### src/rtl/cpu_types_pkg.sv
// Shared types for the pipeline control slice: controller states and counter limits.
// Used by pipeline_ctrl and hazard_detect.
package cpu_types_pkg;

  typedef enum logic [1:0] {
    RUN   = 2'd0,
    IWAIT = 2'd1,
    DWAIT = 2'd2,
    HALT  = 2'd3
  } pipe_state_t;

  localparam int          REG_W     = 5;
  localparam int          CNT_W     = 32;
  localparam logic [31:0] STALL_MAX = 32'hFFFF_FFFF;

endpackage

### src/rtl/hazard_detect.sv
// Combinational load-use detector: flags a load in ID/EX whose destination feeds the
// instruction in IF/ID. Register 0 is hardwired, so it never creates a dependency.
module hazard_detect
  import cpu_types_pkg::*;
(
  input  logic             idex_memread,
  input  logic [REG_W-1:0] idex_rt,
  input  logic [REG_W-1:0] ifid_rs,
  input  logic [REG_W-1:0] ifid_rt,
  output logic             luse
);

  assign luse = idex_memread && (idex_rt != '0) &&
                ((idex_rt == ifid_rs) || (idex_rt == ifid_rt));

endmodule

### src/rtl/pipeline_ctrl.sv
// Pipeline stall/flush controller with a sticky halt state.
// Define PIPE_STALLCNT_EN to add the saturating stall_count output.
module pipeline_ctrl
  import cpu_types_pkg::*;
(
  input  logic             CLK,
  input  logic             RST,
  input  logic             ihit,
  input  logic             dhit,
  input  logic             mem_dREN,
  input  logic             mem_dWEN,
  input  logic [1:0]       mem_pcselect,
  input  logic             wb_halt,
  input  logic             idex_memread,
  input  logic [REG_W-1:0] idex_rt,
  input  logic [REG_W-1:0] ifid_rs,
  input  logic [REG_W-1:0] ifid_rt,
  output logic             pc_en,
  output logic             ifid_en,
  output logic             idex_en,
  output logic             exmem_en,
  output logic             memwb_en,
  output logic             ifid_flush,
  output logic             idex_flush,
  output logic             exmem_flush,
  output logic             halt
`ifdef PIPE_STALLCNT_EN
  ,output logic [CNT_W-1:0] stall_count
`endif
);

  pipe_state_t state, next_state;
  logic        luse;
  logic        data_wait;

  hazard_detect u_hazard (
    .idex_memread (idex_memread),
    .idex_rt      (idex_rt),
    .ifid_rs      (ifid_rs),
    .ifid_rt      (ifid_rt),
    .luse         (luse)
  );

  assign data_wait = (mem_dREN || mem_dWEN) && !dhit;

  always_ff @(posedge CLK) begin
    if (RST) state <= RUN;
    else     state <= next_state;
  end

  // Priority chain: halt, data wait, redirect, load-use, fetch wait, normal.
  always_comb begin
    pc_en       = 1'b0;
    ifid_en     = 1'b0;
    idex_en     = 1'b0;
    exmem_en    = 1'b0;
    memwb_en    = 1'b0;
    ifid_flush  = 1'b0;
    idex_flush  = 1'b0;
    exmem_flush = 1'b0;
    halt        = 1'b0;
    next_state  = state;

    if (RST) begin
      next_state = RUN;
    end else if (state == HALT || wb_halt) begin
      halt       = 1'b1;
      next_state = HALT;
    end else if (data_wait) begin
      next_state = DWAIT;
    end else begin
      pc_en      = 1'b1;
      ifid_en    = 1'b1;
      idex_en    = 1'b1;
      exmem_en   = 1'b1;
      memwb_en   = 1'b1;
      next_state = RUN;
      if (mem_pcselect != 2'b00) begin
        ifid_flush  = 1'b1;
        idex_flush  = 1'b1;
        exmem_flush = 1'b1;
      end else if (luse) begin
        // Hold PC and IF/ID, inject a bubble into ID/EX.
        pc_en      = 1'b0;
        ifid_en    = 1'b0;
        idex_flush = 1'b1;
      end else if (!ihit) begin
        pc_en      = 1'b0;
        ifid_flush = 1'b1;
        next_state = IWAIT;
      end
    end
  end

`ifdef PIPE_STALLCNT_EN
  always_ff @(posedge CLK) begin
    if (RST)
      stall_count <= '0;
    else if (!pc_en && !halt && stall_count != STALL_MAX)
      stall_count <= stall_count + 32'd1;
  end
`endif

endmodule

### config.mk
export PLATFORM = ihp-sg13g2
export DESIGN_NAME = pipeline_ctrl
export DESIGN_NICKNAME = d
export VERILOG_FILES = /design/src/rtl/cpu_types_pkg.sv /design/src/rtl/hazard_detect.sv /design/src/rtl/pipeline_ctrl.sv
export SDC_FILE = /design/constraint.sdc
export NUM_CORES = 1
export LEC_CHECK = 0
export BUFFER_PORTS_ARGS = -buffer_cell sg13g2_buf_2
export CORE_AREA = 24 24 87 90
export CTS_CLUSTER_DIAMETER = 40
export DETAILED_ROUTE_END_ITERATION = 8
export DIE_AREA = 0 0 111 114
export PLACE_DENSITY = 0.48
export RECOVER_POWER = 100
export SYNTH_ARGS = -nofsm -noshare
export SYNTH_HDL_FRONTEND = slang
export SYNTH_SLANG_ARGS = --single-unit
### constraint.sdc
create_clock -name CLK -period 0.8 [get_ports CLK]
set_clock_uncertainty 0.1 [all_clocks]
set_input_delay 0.08 -clock CLK [delete_from_list [all_inputs] [get_ports CLK]]
set_output_delay 0.08 -clock CLK [all_outputs]
set_load 0.02 [all_outputs]
### ihp-sg13g2_excerpts/config.mk
# From ihp-sg13g2/config.mk (excerpt)
# The design's config.mk overrides what is set with ?=.
export DONT_USE_CELLS += \
sg13g2_lgcp_1 \
sg13g2_sighold \
sg13g2_slgcp_1 \
sg13g2_dfrbp_2
export CORE_MARGIN ?= 17.5
export PLACE_DENSITY ?= 0.65
export MIN_ROUTING_LAYER    ?= Metal2
export MAX_ROUTING_LAYER    ?= Metal5
### ihp-sg13g2_excerpts/tech.lef
# From ihp-sg13g2/lef/sg13g2_tech.lef (excerpt)
LAYER Metal2
  TYPE ROUTING ;
  DIRECTION VERTICAL ;
  PITCH 0.48 ;
  WIDTH 0.20 ;
END Metal2
LAYER Metal3
  TYPE ROUTING ;
  DIRECTION HORIZONTAL ;
  PITCH 0.42 ;
  WIDTH 0.20 ;
END Metal3
LAYER Metal4
  TYPE ROUTING ;
  DIRECTION VERTICAL ;
  PITCH 0.48 ;
  WIDTH 0.20 ;
END Metal4
LAYER Metal5
  TYPE ROUTING ;
  DIRECTION HORIZONTAL ;
  PITCH 0.42 ;
  WIDTH 0.20 ;
END Metal5
# From ihp-sg13g2/lef/sg13g2_stdcell.lef (excerpt)
SITE CoreSite
  CLASS CORE ;
  SIZE 0.48 BY 3.78 ;
END CoreSite
### ihp-sg13g2_excerpts/setRC.tcl
# From ihp-sg13g2/setRC.tcl (excerpt)
# kohm/um and pF/um, for estimates until the routed wires are extracted.
set_layer_rc -layer Metal2 -resistance 2.53519E-03 -capacitance 1.69121E-04
set_layer_rc -layer Metal3 -resistance 1.54329E-03 -capacitance 1.82832E-04
set_layer_rc -layer Metal4 -resistance 6.31424E-04 -capacitance 1.66454E-04
set_layer_rc -layer Metal5 -resistance 6.84051E-04 -capacitance 8.57431E-05
set_wire_rc -signal -resistance 2.07259E-03 -capacitance 1.73072E-04
set_wire_rc -clock -resistance 2.48603E-03 -capacitance 1.44812E-04
### ihp-sg13g2_excerpts/cells.lib
/* An excerpt, not the whole library; the values are those that the flow read. Cells: for some kinds
   of gate, the type with the most instances after synthesis of the first run. Some cells of the
   worst setup path after synthesis of the first run are included. Delay tables are given for some
   arcs of that path. Further tables are examples, with their first few index points only.
   Everything else is left out. */
/* ihp-sg13g2/lib/sg13g2_stdcell_typ_1p20V_25C.lib */
library (sg13g2_stdcell_typ_1p20V_25C) {
  delay_model : table_lookup;
  capacitive_load_unit (1,pf);
  leakage_power_unit : "1pW";
  time_unit : "1ns";
  voltage_unit : "1V";
  nom_temperature : 25;
  nom_voltage : 1.2;
  operating_conditions (sg13g2_stdcell_typ_1p20V_25C) {
    process : 1;
    temperature : 25;
    voltage : 1.2;
  }
  power_lut_template (POWER_7x7ds1) {
    variable_1 : input_transition_time;
    variable_2 : total_output_net_capacitance;
  }
  lu_table_template (TIMING_DELAY_7x7ds1) {
    variable_1 : input_net_transition;
    variable_2 : total_output_net_capacitance;
  }
  cell (sg13g2_and2_1) {
    area : 9.072;
    pin (X) {
      direction : "output";
      function : "(A*B)";
      timing () {
        related_pin : "A";
        timing_sense : positive_unate;
        timing_type : combinational;
        cell_rise (TIMING_DELAY_7x7ds1) {
          index_1 ("0.0186, 0.0966, 0.174, 0.3294, 0.6408, 1.263, 2.5074");
          index_2 ("0.001, 0.0234, 0.039, 0.0648, 0.108, 0.18, 0.3");
          values ( \
            "0.0662975, 0.135082, 0.178785, 0.250414, 0.370133, 0.569514, 0.901405", \
            "0.0984872, 0.168245, 0.211872, 0.283658, 0.403311, 0.603293, 0.934841", \
            "0.119611, 0.190195, 0.234048, 0.305842, 0.425474, 0.624939, 0.957404", \
            "0.149466, 0.222967, 0.266575, 0.337999, 0.457728, 0.657588, 0.989787", \
            "0.189275, 0.270038, 0.31354, 0.384691, 0.503639, 0.703789, 1.03538", \
            "0.24278, 0.336912, 0.380839, 0.4522, 0.570777, 0.769751, 1.10164", \
            "0.314294, 0.430414, 0.478318, 0.550556, 0.670703, 0.870141, 1.2022" \
          );
        }
      }
    }
    pin (A) {
      direction : "input";
      capacitance : 0.00254256;
    }
    pin (B) {
      direction : "input";
      capacitance : 0.00253612;
    }
  }
  cell (sg13g2_dfrbpq_1) {
    area : 48.9888;
    pin (Q) {
      direction : "output";
      function : "IQ";
      timing () {
        related_pin : "CLK";
        timing_sense : non_unate;
        timing_type : rising_edge;
        cell_fall (TIMING_DELAY_7x7ds1) {
          index_1 ("0.0186, 0.0966, 0.174, 0.3294, 0.6408, 1.263, 2.5074");
          index_2 ("0.001, 0.0234, 0.039, 0.0648, 0.108, 0.18, 0.3");
          values ( \
            "0.154285, 0.209118, 0.243731, 0.300859, 0.396453, 0.555453, 0.820278", \
            "0.191894, 0.246853, 0.281603, 0.338701, 0.434144, 0.593605, 0.857955", \
            "0.217177, 0.272107, 0.306819, 0.363899, 0.459339, 0.618299, 0.883161", \
            "0.253708, 0.308658, 0.343414, 0.400468, 0.495945, 0.654813, 0.919667", \
            "0.304544, 0.359502, 0.394272, 0.451322, 0.546755, 0.705678, 0.97054", \
            "0.373717, 0.428682, 0.463415, 0.520528, 0.615938, 0.774976, 1.03977", \
            "0.460282, 0.51517, 0.549932, 0.607023, 0.702482, 0.861511, 1.12629" \
          );
        }
      }
    }
    pin (CLK) {
      direction : "input";
      capacitance : 0.00276968;
    }
    pin (D) {
      direction : "input";
      capacitance : 0.00141962;
    }
    pin (RESET_B) {
      direction : "input";
      capacitance : 0.00508666;
    }
    ff (IQ,IQN) {
      clear : "RESET_B'";
      clocked_on : "CLK";
      next_state : "D";
    }
  }
  cell (sg13g2_inv_1) {
    area : 5.4432;
    pin (Y) {
      direction : "output";
      function : "!(A)";
      timing () {
        related_pin : "A";
        timing_sense : negative_unate;
        timing_type : combinational;
        cell_rise (TIMING_DELAY_7x7ds1) {
          index_1 ("0.0186, 0.0966, 0.174, 0.3294, 0.6408, 1.263, 2.5074");
          index_2 ("0.001, 0.0234, 0.039, 0.0648, 0.108, 0.18, 0.3");
          values ( \
            "0.0205647, 0.0848969, 0.128137, 0.199515, 0.318905, 0.518173, 0.849492", \
            "0.0398334, 0.127379, 0.172342, 0.243951, 0.363448, 0.563548, 0.894211", \
            "0.0494593, 0.16103, 0.211237, 0.285953, 0.405855, 0.604919, 0.93662", \
            "0.06145, 0.213087, 0.276414, 0.363301, 0.491278, 0.693125, 1.02497", \
            "0.0755205, 0.288689, 0.374069, 0.487653, 0.64212, 0.86334, 1.20383", \
            "0.0904964, 0.386189, 0.508826, 0.663145, 0.869187, 1.1435, 1.52963", \
            "0.103076, 0.507299, 0.680755, 0.904929, 1.19043, 1.56201, 2.05537" \
          );
        }
      }
    }
    pin (A) {
      direction : "input";
      capacitance : 0.00286745;
    }
  }
  cell (sg13g2_nor2_1) {
    area : 7.2576;
    cell_leakage_power : 82.9235;
    pin (Y) {
      direction : "output";
      function : "!(A+B)";
    }
    pin (A) {
      direction : "input";
      capacitance : 0.00304068;
    }
    pin (B) {
      direction : "input";
      capacitance : 0.00291906;
    }
  }
  cell (sg13g2_o21ai_1) {
    area : 9.072;
    cell_leakage_power : 126.64;
    pin (Y) {
      direction : "output";
      function : "!((A1+A2)*B1)";
      internal_power () {
        related_pin : "B1";
        rise_power (POWER_7x7ds1) {
          index_1 ("0.0186, 0.0966, 0.174");
          index_2 ("0.001, 0.0234");
          values ( \
            "0.00172614, 0.00224959", \
            "0.00156982, 0.00200902", \
            "0.00172095, 0.00186158" \
          );
        }
      }
    }
    pin (A1) {
      direction : "input";
      capacitance : 0.00337155;
    }
    pin (A2) {
      direction : "input";
      capacitance : 0.0033406;
    }
    pin (B1) {
      direction : "input";
      capacitance : 0.00320963;
    }
  }
  cell (sg13g2_xor2_1) {
    area : 14.5152;
    cell_leakage_power : 184.817;
    pin (X) {
      direction : "output";
      function : "(A^B)";
      internal_power () {
        related_pin : "B";
        rise_power (POWER_7x7ds1) {
          index_1 ("0.0186, 0.0966, 0.174");
          index_2 ("0.001, 0.0234, 0.039");
          values ( \
            "0.00742155, 0.00698425, 0.00675817", \
            "0.00669373, 0.00663575, 0.00648968", \
            "0.00653117, 0.00655329, 0.00644609" \
          );
        }
      }
    }
    pin (A) {
      direction : "input";
      capacitance : 0.00574527;
    }
    pin (B) {
      direction : "input";
      capacitance : 0.00513561;
    }
  }
}
* Yosys cells after proc, flatten, opt, wreduce, memory -nomap -nowiden
Cells that the tools add are included.
Word-level totals: flip-flop bits (word level) 2, input port bits 25, output and inout port bits 9, word-level logic and storage cells 49
Operators by class: equality and inequality tests 3, mux-type cells 36, reductions and logical operators 9
Operators with widths (number):
- 1-bit two-way mux | 34
- 5-bit equality test | 2
- 5-bit nonzero test | 1
- 2-bit two-way mux | 2
- 1-bit logical AND | 3
- 1-bit logical OR | 3
- 2-bit equality test (second input constant) | 1
- 2-bit nonzero test | 1
- 1-bit zero test | 1

* Logic depth before layout (Yosys ltp)
Gate-level depths: netlist of the first run.
depth in word-level cells 8, gate-level depth with buffers 5, gate-level depth less buffers 5

* Modules after synthesis
Synthesis of the first run repeated with hierarchy kept, for this count alone.
Second synthesis, totals: cells, all modules 44, area total of the unflattened synthesis 547.9 um2
By module, submodules not included:
- pipeline_ctrl | times used 1, cells each 27, area an instance 319.3 um2, sequential area each 98.0 um2
- hazard_detect | times used 1, cells each 17, area an instance 228.6 um2, sequential area each 0.0 um2

* Worst setup path after synthesis of the first run
OpenSTA, ideal clock, no wires.
path kind flip-flop to output port, start register state[1], end output idex_flush, data arrival time 0.693 ns, data required time 0.620 ns, slack -0.073 ns, cell stages (with the launch flop) 5, path buffers 0, cells stage by stage dfrbpq_1 -> a21o_1 -> or2_1 -> inv_1 -> and2_1
On the way: longest elaborated chain between the ends 4
Ends and longest elaborated chain:
- start: declaration | RTL line pipeline_ctrl.sv:32 | pipe_state_t state, next_state;
- start signal: assignment | RTL line pipeline_ctrl.sv:48 | else state <= next_state;
- 2-bit equality test | RTL line pipeline_ctrl.sv:66 | end else if (state == HALT || wb_halt) begin
- 1-bit logical OR | RTL line pipeline_ctrl.sv:66
- 1-bit two-way mux | RTL line pipeline_ctrl.sv:66
- 1-bit two-way mux | RTL line pipeline_ctrl.sv:64 | if (RST) begin
- end: declaration | RTL line pipeline_ctrl.sv:24 | output logic idex_flush,
No other way between the ends.

* Final worst setup path of the first run
Same ends and word-level chain as after synthesis.

* Cells and area after synthesis of the first run, for the excerpt's cell types
Instances and area:
- xor2_1 | number 10, area of all instances 145.2 um2
- o21ai_1 | number 6, area of all instances 54.4 um2
- nor2_1 | number 5, area of all instances 36.3 um2
- inv_1 | number 3, area of all instances 16.3 um2
- dfrbpq_1 | number 2, area of all instances 98.0 um2
- and2_1 | number 2, area of all instances 18.1 um2
- other types (10) | number 17, area of all instances 177.8 um2
- all cells | number 45, area of all instances 546.1 um2

* Cell delays on the worst setup path before layout of the first run
OpenSTA, ideal clock, no wires.
Launch: path kind flip-flop to output port, launch clock arrival 0.0000 ns
Arcs:
- dfrbpq_1 | pins CLK to Q, transitions rise to fall, slew at the input 0.0000 ns, output load 0.0058 pF, cell delay 0.1570 ns
- a21o_1 | pins A2 to X, transitions fall to fall, slew at the input 0.0282 ns, output load 0.0053 pF, cell delay 0.1169 ns
- or2_1 | pins A to X, transitions fall to fall, slew at the input 0.0344 ns, output load 0.0141 pF, cell delay 0.1365 ns
- inv_1 | pins A to Y, transitions fall to rise, slew at the input 0.0601 ns, output load 0.0271 pF, cell delay 0.1181 ns
- and2_1 | pins A to X, transitions rise to rise, slew at the input 0.1202 ns, output load 0.0200 pF, cell delay 0.1643 ns
At the end point: data arrival time 0.6927 ns, data required time 0.6200 ns, slack -0.0727 ns

==> impl_metrics.py, run 1 <==
metrics = {
    "floorplan": {
        "dieArea_um2": 12700,
        "core_um2": 3800,
        "io_pins": 34,
        "rows": 16,
        "nWellTaps": 0,
        "die_h_um": 114,
        "die_x_um": 111,
        "initial_utilization_pct": 14.4,
    },
    "worst_hold_path": {
        "hold_depth": 3,
        "hp-class": "input pin to flip-flop",
    },
    "clocking": {
        "cts_inserted_buffers": 3,
        "cts_root_buffer": "buf_2",
        "cts_buffer_depth": 2,
        "path_clk_slew_ps": 20,
        "clk_latency_ps": 130,
        "cts_num_sinks": 2,
        "cts-htree-levels": 1,
        "cts_tree": "built",
    },
    "timing": {
        "max_clock_freq_ghz": 0.956,
        "worst_pin_slew_ps": 160,
        "setup_viol": 10,
        "finalHoldViolCount": 0,
        "finalMaxSlewViolations": 0,
        "fin_setup_tns_ps": -1890,
        "hold_slack_ps": 78.5,
        "relSlewSlack_pct": 93.6,
        "setup_slack_ps": -246,
        "min_period_over_period_pct": 131,
        "drv_fanout": 0,
        "rsz0062_at_grt": "true",
        "fin_crit_ps": 1050,
    },
    "drt": {
        "drt-initial-drc-count": 26,
        "wirelength_um": 2300,
        "route.metal4.wl_um": 42,
        "num_vias": 444,
        "vias_per_cell": 4.58,
        "ant_nets": 0,
        "drtPass1Iterations": 4,
        "drc": 0,
        "wl_metal3_um": 1220,
        "wl_metal2_um": 1040,
        "wl_per_cell_um": 23.7,
    },
    "worst_setup_path": {
        "path_class": "flip-flop to output pin",
        "end_kind": "output pin",
        "rr_worst_depth": 6,
        "critical_path_peak_fanout": 5,
        "crit_arrival_ps": 870,
        "start_kind": "flip-flop",
        "worstPathRequired_ps": 620,
    },
    "finish": {
        "largest_register": "state",
        "area_delta_synth_final_pct": 111,
        "drive_above_1_share_pct": 52.6,
        "fillers": 269,
        "largest_reg_flops": 2,
        "antenna_cells": 0,
        "seqCellArea_um2": 98.0,
        "reg_top3": "state: 2 flops",
        "multi_input_area_um2": 443,
        "nets": 124,
    },
    "global_route": {
        "grt_usage_pct": 2.51,
        "grt_remaining_overflow": 0,
        "grt_pass1_wl_um": 3290,
        "antenna_found_initial": 0,
        "grt_max_degree": 6,
        "grt_pass1_vias": 493,
    },
    "logic_synthesis": {
        "synth_top_cell_area_share_pct": 26.6,
        "ys_seq_area_share_pct": 17.9,
        "synth-simple-area-share_pct": 25.3,
        "syn_inst": 45,
        "synth_comb_area_leader": "XOR/XNOR gates",
        "netlist_top_cells_area": "xor2_1 27%, dfrbpq_1 18%, o21ai_1 10%",
        "synth_compound_area_share_pct": 23.3,
        "synth_largest_area_cell": "xor2_1",
        "muxShareOfSynthArea_pct": 0,
        "avgSynthCellArea_um2": 12.1,
        "synthDistinctLibCells": 16,
        "netlist_area_um2": 546,
        "synth-xor-area-share_pct": 26.6,
        "ys_ff_latch": 2,
        "ys_warn_count": 1,
    },
    "placement": {
        "dp_slack_ps": -236,
        "hpwl_um": 1940,
        "gp_congestion": 0.561,
        "io_buffers": 33,
    },
    "power_and_ir_drop": {
        "power_uw": 462,
        "powerDensity_nw_per_um2": 401,
        "p_leak_nw": 174,
        "ir_drop_mv": 2.89,
    },
    "job": {
        "cap_violations": 0,
    },
    "run_status": {
        "violations": "setup timing",
        "status": "finished with violations",
    },
}
[per-layer routing]
layer	vias up	part of all wire, %	GRT usage, %
Metal1	253	-	-
Metal2	182	45	5.40
Metal3	9	53	4.63
Metal4	0	1.8	0.116
Metal5	-	0	0
[area by class of cell]
cell class / count / share of cell area [%]
Tie cell: 2 / 1.26
Clock buffer: 3 / 2.36
Timing Repair Buffer: 50 / 47.7
Inverter: 3 / 1.73
Multi-Input combinational cell: 37 / 38.4
Sequential cell: 2 / 8.50
[power breakdown]
group | internal [mW] | switching, mW
Sequential | 0.143 | 0.00209
Combinational | 0.120 | 0.0889
Clock | 0.0726 | 0.0360
Total | 0.335 | 0.127
[logic make-up after synthesis]
kind of cell | Yosys count
XOR/XNOR | 10
AND/OR/NAND/NOR | 14
other | 1
flip-flops | 2
AO/OA/AOI/OAI | 13
buffers and inverters | 5
[repair_timing]
item / CTS / global route
pin swaps: 3 / 14
hold buffers: 0 / 0
resized for setup: 9 / 6
endpoints found under the setup margin: 10 / 10
setup buffers: 3 / 3
[cell usage after synthesis]
cell type	instances
xor2_1	10
a21oi_1	4
tiehi	1
nor3_2	2
a21o_1	2
or2_1	2
and2_1	2
dfrbpq_1	2
nor2_1	5
inv_1	3
o21ai_1	6
or4_1	1
a22oi_1	1
nor2_2	1
buf_1	2
nand2_1	1
[cells in the final DEF, fill, tap and decap left out, types with 2 or more instances in the layout]
| cell | netlist | routed |
|---|---|---|
| nor2_1 | 5 | 4 |
| a21o_1 | 2 | 2 |
| buf_2 | 0 | 31 |
| a21oi_2 | 0 | 4 |
| dfrbpq_1 | 2 | 2 |
| inv_2 | 0 | 2 |
| nor3_2 | 2 | 2 |
| o21ai_1 | 6 | 6 |
| tiehi | 1 | 2 |
| buf_8 | 0 | 6 |
| nor2_2 | 1 | 2 |
| buf_1 | 2 | 15 |
| xor2_1 | 10 | 10 |
[through the flow]
| step | instance area [um^2] | cells | utilization [%] |
|---|---|---|---|
| after detailed placement | 942 | 89 | 24.8 |
| after global placement | 942 | 89 | 24.8 |
| after global routing | 1150 | 97 | 30.3 |
| final | 1150 | 97 | 30.3 |
| after CTS | 1080 | 95 | 28.3 |
| after floorplan | 572 | 46 | - |
[critical path, stage by stage, from the launching register on]
cell and delay [ps]:
dfrbpq_1 170, a21o_1 120, or2_2 150, buf_1 80
inv_2 30, and2_2 100, buf_8 80
[path summary, 6_finish.rpt]
path             from          to  slack, ps
min              dhit    state[1]         80
max          state[1]  idex_flush       -250
min reg2reg  state[1]    state[1]        360
max reg2reg  state[0]    state[1]          0
No activity file was read; power rests on OpenSTA's default activity.
==> inputs of run 2 (changes only) <==
--- a/config.mk
+++ b/config.mk
@@ -5,6 +5,7 @@
 export SDC_FILE = /design/constraint.sdc
 export NUM_CORES = 1
 export LEC_CHECK = 0
+export ABC_AREA = 1
 export BUFFER_PORTS_ARGS = -buffer_cell sg13g2_buf_2
 export CORE_AREA = 24 24 87 90
 export CTS_CLUSTER_DIAMETER = 40
==> run 2 against run 1 <==
Effect of this change: the flow still finishes with violations (setup timing); sequential power about the same; critical path depth increased by 4; worst hold slack improved by 6.9 ps; cell area increased by 4.6%; clock power decreased by 5%; critical path type is now input pin to output pin.
==> impl_metrics.py, run 2 <==
metrics = {
    "run_status": {
        "status": "finished with violations",
        "violations": "setup timing",
    },
    "floorplan": {
        "rows": 16,
        "die_h_um": 114,
        "nWellTaps": 0,
        "dieArea_um2": 12700,
        "core_um2": 3800,
        "die_x_um": 111,
        "initial_utilization_pct": 14.7,
        "io_pins": 34,
    },
    "global_route": {
        "grt_max_degree": 4,
        "grt_usage_pct": 2.42,
        "grt_pass1_vias": 495,
        "grt_remaining_overflow": 0,
        "top_usage_layer": "Metal2",
        "grtUsagemetal3_pct": 3.98,
        "antenna_found_initial": 0,
        "grt_use_metal2_pct": 5.94,
        "gr-usage-metal4_pct": 0,
        "grt_pass1_wl_um": 3200,
    },
    "finish": {
        "largest_register": "state",
        "area_delta_synth_final_pct": 116,
        "drive_above_1_share_pct": 49.0,
        "fillers": 281,
        "reg_top3": "state: 2 flops",
        "final_util_pct": 31.7,
        "largest_reg_flops": 2,
        "layout_common_cells": "26 x buf_2, 11 x buf_1, 8 x buf_8",
        "mostFrequentLayoutCell": "buf_2",
        "nets": 127,
        "antenna_cells": 0,
    },
    "logic_synthesis": {
        "ys_seq_area_share_pct": 17.5,
        "synth_largest_area_cell": "xnor2_1",
        "syn_inst": 52,
        "synthDistinctLibCells": 15,
        "yosysMostFrequentCell": "nor2_1",
        "synth_top_cell_area_share_pct": 18.2,
        "avgSynthCellArea_um2": 10.7,
        "ys_ff_latch": 2,
        "synthTopCellsByCount": "10 x nor2_1, 8 x nand2_1, 7 x xnor2_1, 4 x inv_1",
        "netlist_top_cells_area": "xnor2_1 18%, dfrbpq_1 18%, nor2_1 13%",
        "ys_warn_count": 1,
        "netlist_area_um2": 559,
        "synth-main-ff-cell": "dfrbpq_1",
    },
    "timing": {
        "worst_pin_slew_ps": 148,
        "finalMaxSlewViolations": 0,
        "setup_slack_ps": -122,
        "hold_slack_ps": 85.4,
        "relSlewSlack_pct": 94.1,
        "min_period_over_period_pct": 115,
        "drv_fanout": 0,
        "setup_viol": 10,
        "rsz0062_at_grt": "true",
        "finalHoldViolCount": 0,
        "fin_crit_ps": 922,
        "max_clock_freq_ghz": 1.08,
    },
    "worst_setup_path": {
        "start_kind": "input pin",
        "end_kind": "output pin",
        "critical_path_peak_fanout": 3,
        "worstPathRequired_ps": 620,
        "r2r_start": "state[1]",
        "cpLargestDelayFamily": "simple AND/OR/NAND/NOR gates",
        "path_cells": "buf_2, xnor2_1, nand2_2, nor2_2, nand2_2, nand2_2, nand3_1, nand2_2, nor2b_1, buf_2",
        "path_class": "input pin to output pin",
        "cp_slowest_stage_delay_ps": 100,
        "path_common_cell": "nand2_2",
        "crit_arrival_ps": 740,
        "crit_buf_inv": 2,
        "crit_path_start": "ifid_rt[0]",
        "cpMaxStageDelayCell": "buf_2",
    },
    "drt": {
        "wl_per_cell_um": 23.2,
        "drtPass1Iterations": 2,
        "wl_metal3_um": 958,
        "ant_nets": 0,
        "vias_per_cell": 4.28,
        "wl_metal2_um": 1360,
        "route.metal4.wl_um": 3,
        "drc": 0,
        "num_vias": 428,
        "wirelength_um": 2320,
        "drt-initial-drc-count": 8,
    },
    "clocking": {
        "clk_latency_ps": 130,
        "cts_root_buffer": "buf_2",
        "cts_buffer_depth": 2,
        "path_clk_slew_ps": 20,
        "cts_num_sinks": 2,
        "cts_inserted_buffers": 3,
        "cts_tree": "built",
        "cts-htree-levels": 1,
    },
    "power_and_ir_drop": {
        "p_leak_nw": 169,
        "powerDensity_nw_per_um2": 388,
        "power_uw": 468,
        "ir_drop_mv": 1.54,
    },
    "placement": {
        "gp_congestion": 0.557,
        "io_buffers": 33,
        "hpwl_um": 1910,
    },
    "job": {
        "cap_violations": 0,
    },
    "worst_hold_path": {
        "hold_start": "ihit",
        "hp-class": "input pin to flip-flop",
    },
}
run 2: path summary, 6_finish.rpt:
kind	end	slack, ps	cells past startpoint
worst min register to register	state[1]	410	4
worst max-delay path	pc_en	-120	10
worst max register to register	state[0]	0	6
worst min-delay path	state[0]	90	4
run 2: metrics by stage:
| step | setup slack (ps) | setup TNS (ps) | std cells | cell area [um^2] |
|---|---|---|---|---|
| 3_3_place_gp | -137 | -768 | 92 | 909 |
| 5_1_grt | -208 | -1440 | 100 | 1200 |
| 2_1_floorplan | -51.8 | -104 | 53 | 566 |
| 3_5_place_dp | -152 | -891 | 92 | 909 |
| 6_report | -122 | -738 | 100 | 1200 |
| 4_1_cts | -143 | -756 | 99 | 1140 |
run 2: report_power, final:
part / total [mW] / internal [mW] / switching (mW)
clock network: 0.104 / 0.0725 / 0.0318
registers: 0.145 / 0.143 / 0.00185
logic: 0.219 / 0.132 / 0.0870
run 2: kinds of logic (layout without fill, tap and decap cells):
group                  count (synthesis)  after routing  synth area share (%)
XOR/XNOR                              10             10                  26.0
AND/OR/NAND/NOR                       29             29                  42.5
buffers and inverters                  7             54                  7.79
AO/OA/AOI/OAI                          3              3                  4.87
other                                  1              2                  1.30
flip-flops                             2              2                  17.5
run 2: worst reg2reg max path, stage by stage, from the launching register on:
cell      delay [ps]
dfrbpq_1         180
a21oi_2           70
buf_1             90
nor2_2           100
buf_1             90
inv_1             30
nand2_1           30
run 2: layout make-up:
type,instances,area (um^2),share of cell area [%]
inverters,5,29.0,2.41
flip-flops and latches,2,98.0,8.13
clock buffers,3,27.2,2.26
repair buffers,46,599,49.7
tie cells,2,14.5,1.20
multi-input cells,42,437,36.3
run 2: what timing repair did:
| action | CTS | global route |
|---|---|---|
| endpoints found under the setup margin | 8 | 10 |
| pin swaps | 11 | 10 |
| setup buffers | 3 | 2 |
| hold endpoints to repair | 1 | 0 |
| resized for setup | 14 | 9 |
| hold buffers | 1 | 0 |
| gates cloned | 0 | 0 |
run 2: metal layers:
| metal | vias up | share of wire (%) |
|---|---|---|
| Metal2 | 172 | 59 |
| Metal5 | - | 0 |
| Metal3 | 2 | 41 |
| Metal4 | 0 | 0.13 |
| Metal1 | 254 | - |
==> inputs of run 3 (changes only) <==
--- a/config.mk
+++ b/config.mk
@@ -11,6 +11,7 @@
 export CTS_CLUSTER_DIAMETER = 40
 export DETAILED_ROUTE_END_ITERATION = 8
 export DIE_AREA = 0 0 111 114
+export GPL_TIMING_DRIVEN = 0
 export PLACE_DENSITY = 0.48
 export RECOVER_POWER = 100
 export SYNTH_ARGS = -nofsm -noshare
==> run 3 against run 2 <==
Effect of this change: the flow still finishes with violations (setup timing); core utilization increased by 0.52 points; combinational power up 5%; cell area is 1.7% higher; total power is 1.6% higher; sequential power barely moved; critical path depth is 4 lower; maximum frequency fell by 2.4%; sequential share of layout area shrank 0.13 points; first-iteration DRC count is 25% lower; setup slack worse by 22 ps; die area is the same; wire length down 5.3%.
==> impl_metrics.py, run 3 (synthesized netlist as in run 2, its figures left out) <==
metrics = {
    "drt": {
        "wl_metal3_um": 866,
        "drt-initial-drc-count": 6,
        "wl_metal2_um": 1330,
        "wl_per_cell_um": 23.2,
        "drc": 0,
        "ant_nets": 0,
        "num_vias": 395,
        "wirelength_um": 2200,
        "drtPass1Iterations": 4,
        "route.metal4.wl_um": 2,
        "vias_per_cell": 4.16,
    },
    "worst_setup_path": {
        "cpMaxStageDelayCell": "dfrbpq_1",
        "cpLargestDelayFamily": "simple AND/OR/NAND/NOR gates",
        "crit_path_start": "state[1]",
        "critical_path_peak_fanout": 3,
        "crit_cells": 6,
        "crit_buf_inv": 2,
        "worstReg2RegEnd": "state[0]",
        "path_common_cell": "nand2_2",
        "endpoint": "ifid_flush",
        "path_class": "flip-flop to output pin",
        "worstPathRequired_ps": 620,
        "r2r_start": "state[1]",
        "cp_slowest_stage_delay_ps": 170,
        "r2r_slack_ps": 10,
        "end_kind": "output pin",
        "path_cells": "a21oi_2, nand2_2, inv_4, nand2_2, nor2b_1, buf_2",
        "crit_arrival_ps": 760,
        "rr_worst_depth": 6,
        "start_kind": "flip-flop",
    },
    "power_and_ir_drop": {
        "power_uw": 475,
        "p_leak_nw": 171,
        "powerDensity_nw_per_um2": 388,
        "ir_drop_mv": 1.72,
    },
    "global_route": {
        "grt_pass1_wl_um": 3060,
        "grt_remaining_overflow": 0,
        "grt_max_degree": 5,
        "antenna_found_initial": 0,
        "grt_pass1_vias": 458,
        "grt_usage_pct": 2.31,
    },
    "floorplan": {
        "core_um2": 3800,
        "rows": 16,
        "die_x_um": 111,
        "io_pins": 34,
        "nWellTaps": 0,
        "initial_utilization_pct": 14.7,
        "die_h_um": 114,
        "dieArea_um2": 12700,
    },
    "timing": {
        "finalMaxSlewViolations": 0,
        "max_clock_freq_ghz": 1.06,
        "relSlewSlack_pct": 94.2,
        "min_period_over_period_pct": 118,
        "setup_viol": 9,
        "fin_crit_ps": 945,
        "rsz0062_at_grt": "true",
        "hold_slack_ps": 71.5,
        "finalHoldViolCount": 0,
        "setup_slack_ps": -145,
        "worst_pin_slew_ps": 145,
        "drv_fanout": 0,
    },
    "clocking": {
        "cts_buffer_depth": 2,
        "cts_root_buffer": "buf_2",
        "cts_num_sinks": 2,
        "cts_inserted_buffers": 3,
        "path_clk_slew_ps": 20,
        "clk_latency_ps": 120,
        "cts_tree": "built",
        "cts-htree-levels": 1,
    },
    "job": {
        "cap_violations": 0,
    },
    "worst_hold_path": {
        "hold_start": "dhit",
        "hp-class": "input pin to flip-flop",
    },
    "placement": {
        "io_buffers": 33,
        "gp_congestion": 0.553,
        "hpwl_um": 1800,
    },
    "finish": {
        "reg_top3": "state: 2 flops",
        "area_delta_synth_final_pct": 119,
        "mostFrequentLayoutCell": "buf_2",
        "layout_common_cells": "25 x buf_2, 14 x buf_8, 8 x nor2_1",
        "drive_above_1_share_pct": 55.8,
        "antenna_cells": 0,
        "largest_reg_flops": 2,
        "largest_register": "state",
        "nets": 122,
        "final_util_pct": 32.2,
        "fillers": 276,
    },
    "run_status": {
        "status": "finished with violations",
        "violations": "setup timing",
    },
}
run 3: how the worst min path moves through the flow:
| stage | cells past startpoint | endpoint |
|---|---|---|
| after global placement | 2 | state[1] |
| after CTS | 4 | state[0] |
| after detailed placement | 2 | state[1] |
| final | 4 | state[1] |
| after floorplan | 1 | state[1] |
| after global routing | 4 | state[1] |
run 3: metrics by stage:
| stage | instances | instance area (um^2) | TNS [ps] | setup slack [ps] |
|---|---|---|---|---|
| 3_5_place_dp | 86 | 865 | -747 | -156 |
| 4_1_cts | 93 | 1120 | -825 | -140 |
| 2_1_floorplan | 53 | 566 | -104 | -51.8 |
| 6_report | 95 | 1220 | -799 | -145 |
| 5_1_grt | 95 | 1220 | -1450 | -218 |
| 3_3_place_gp | 86 | 865 | -710 | -146 |
run 3: cell type report:
type | instances | area (um^2) | share of cell area [%]
multi-input cells | 42 | 437 | 35.7
clock buffers | 3 | 27.2 | 2.22
repair buffers | 40 | 590 | 48.1
inverters | 5 | 34.5 | 2.81
flip-flops and latches | 2 | 98.0 | 8.00
tie cells | 2 | 14.5 | 1.19
plain buffers | 1 | 23.6 | 1.93
run 3: timing repair:
action	4_1_cts	5_1_grt
endpoints found under the hold margin	1	0
gates resized for setup	18	12
hold buffers	1	0
setup endpoints to repair	8	10
pin swaps	11	11
setup buffers	4	4
run 3: power breakdown:
part	switching [mW]	internal [mW]
registers	0.00169	0.143
logic	0.0871	0.142
clock network	0.0294	0.0725
total	0.118	0.357
run 3: tightest hold or removal path, stage by stage:
cell and delay [ps]:
buf_2 50, nor2_1 40, nor2b_1 50, nor2_1 30
run 3: metal layers:
layer / vias to the layer above / part of all wire [%] / global-route usage, %
Metal1: 242 / - / -
Metal2: 151 / 61 / 6.40
Metal3: 2 / 39 / 3.27
Metal4: 0 / 0.091 / 0
Metal5: - / 0 / 0
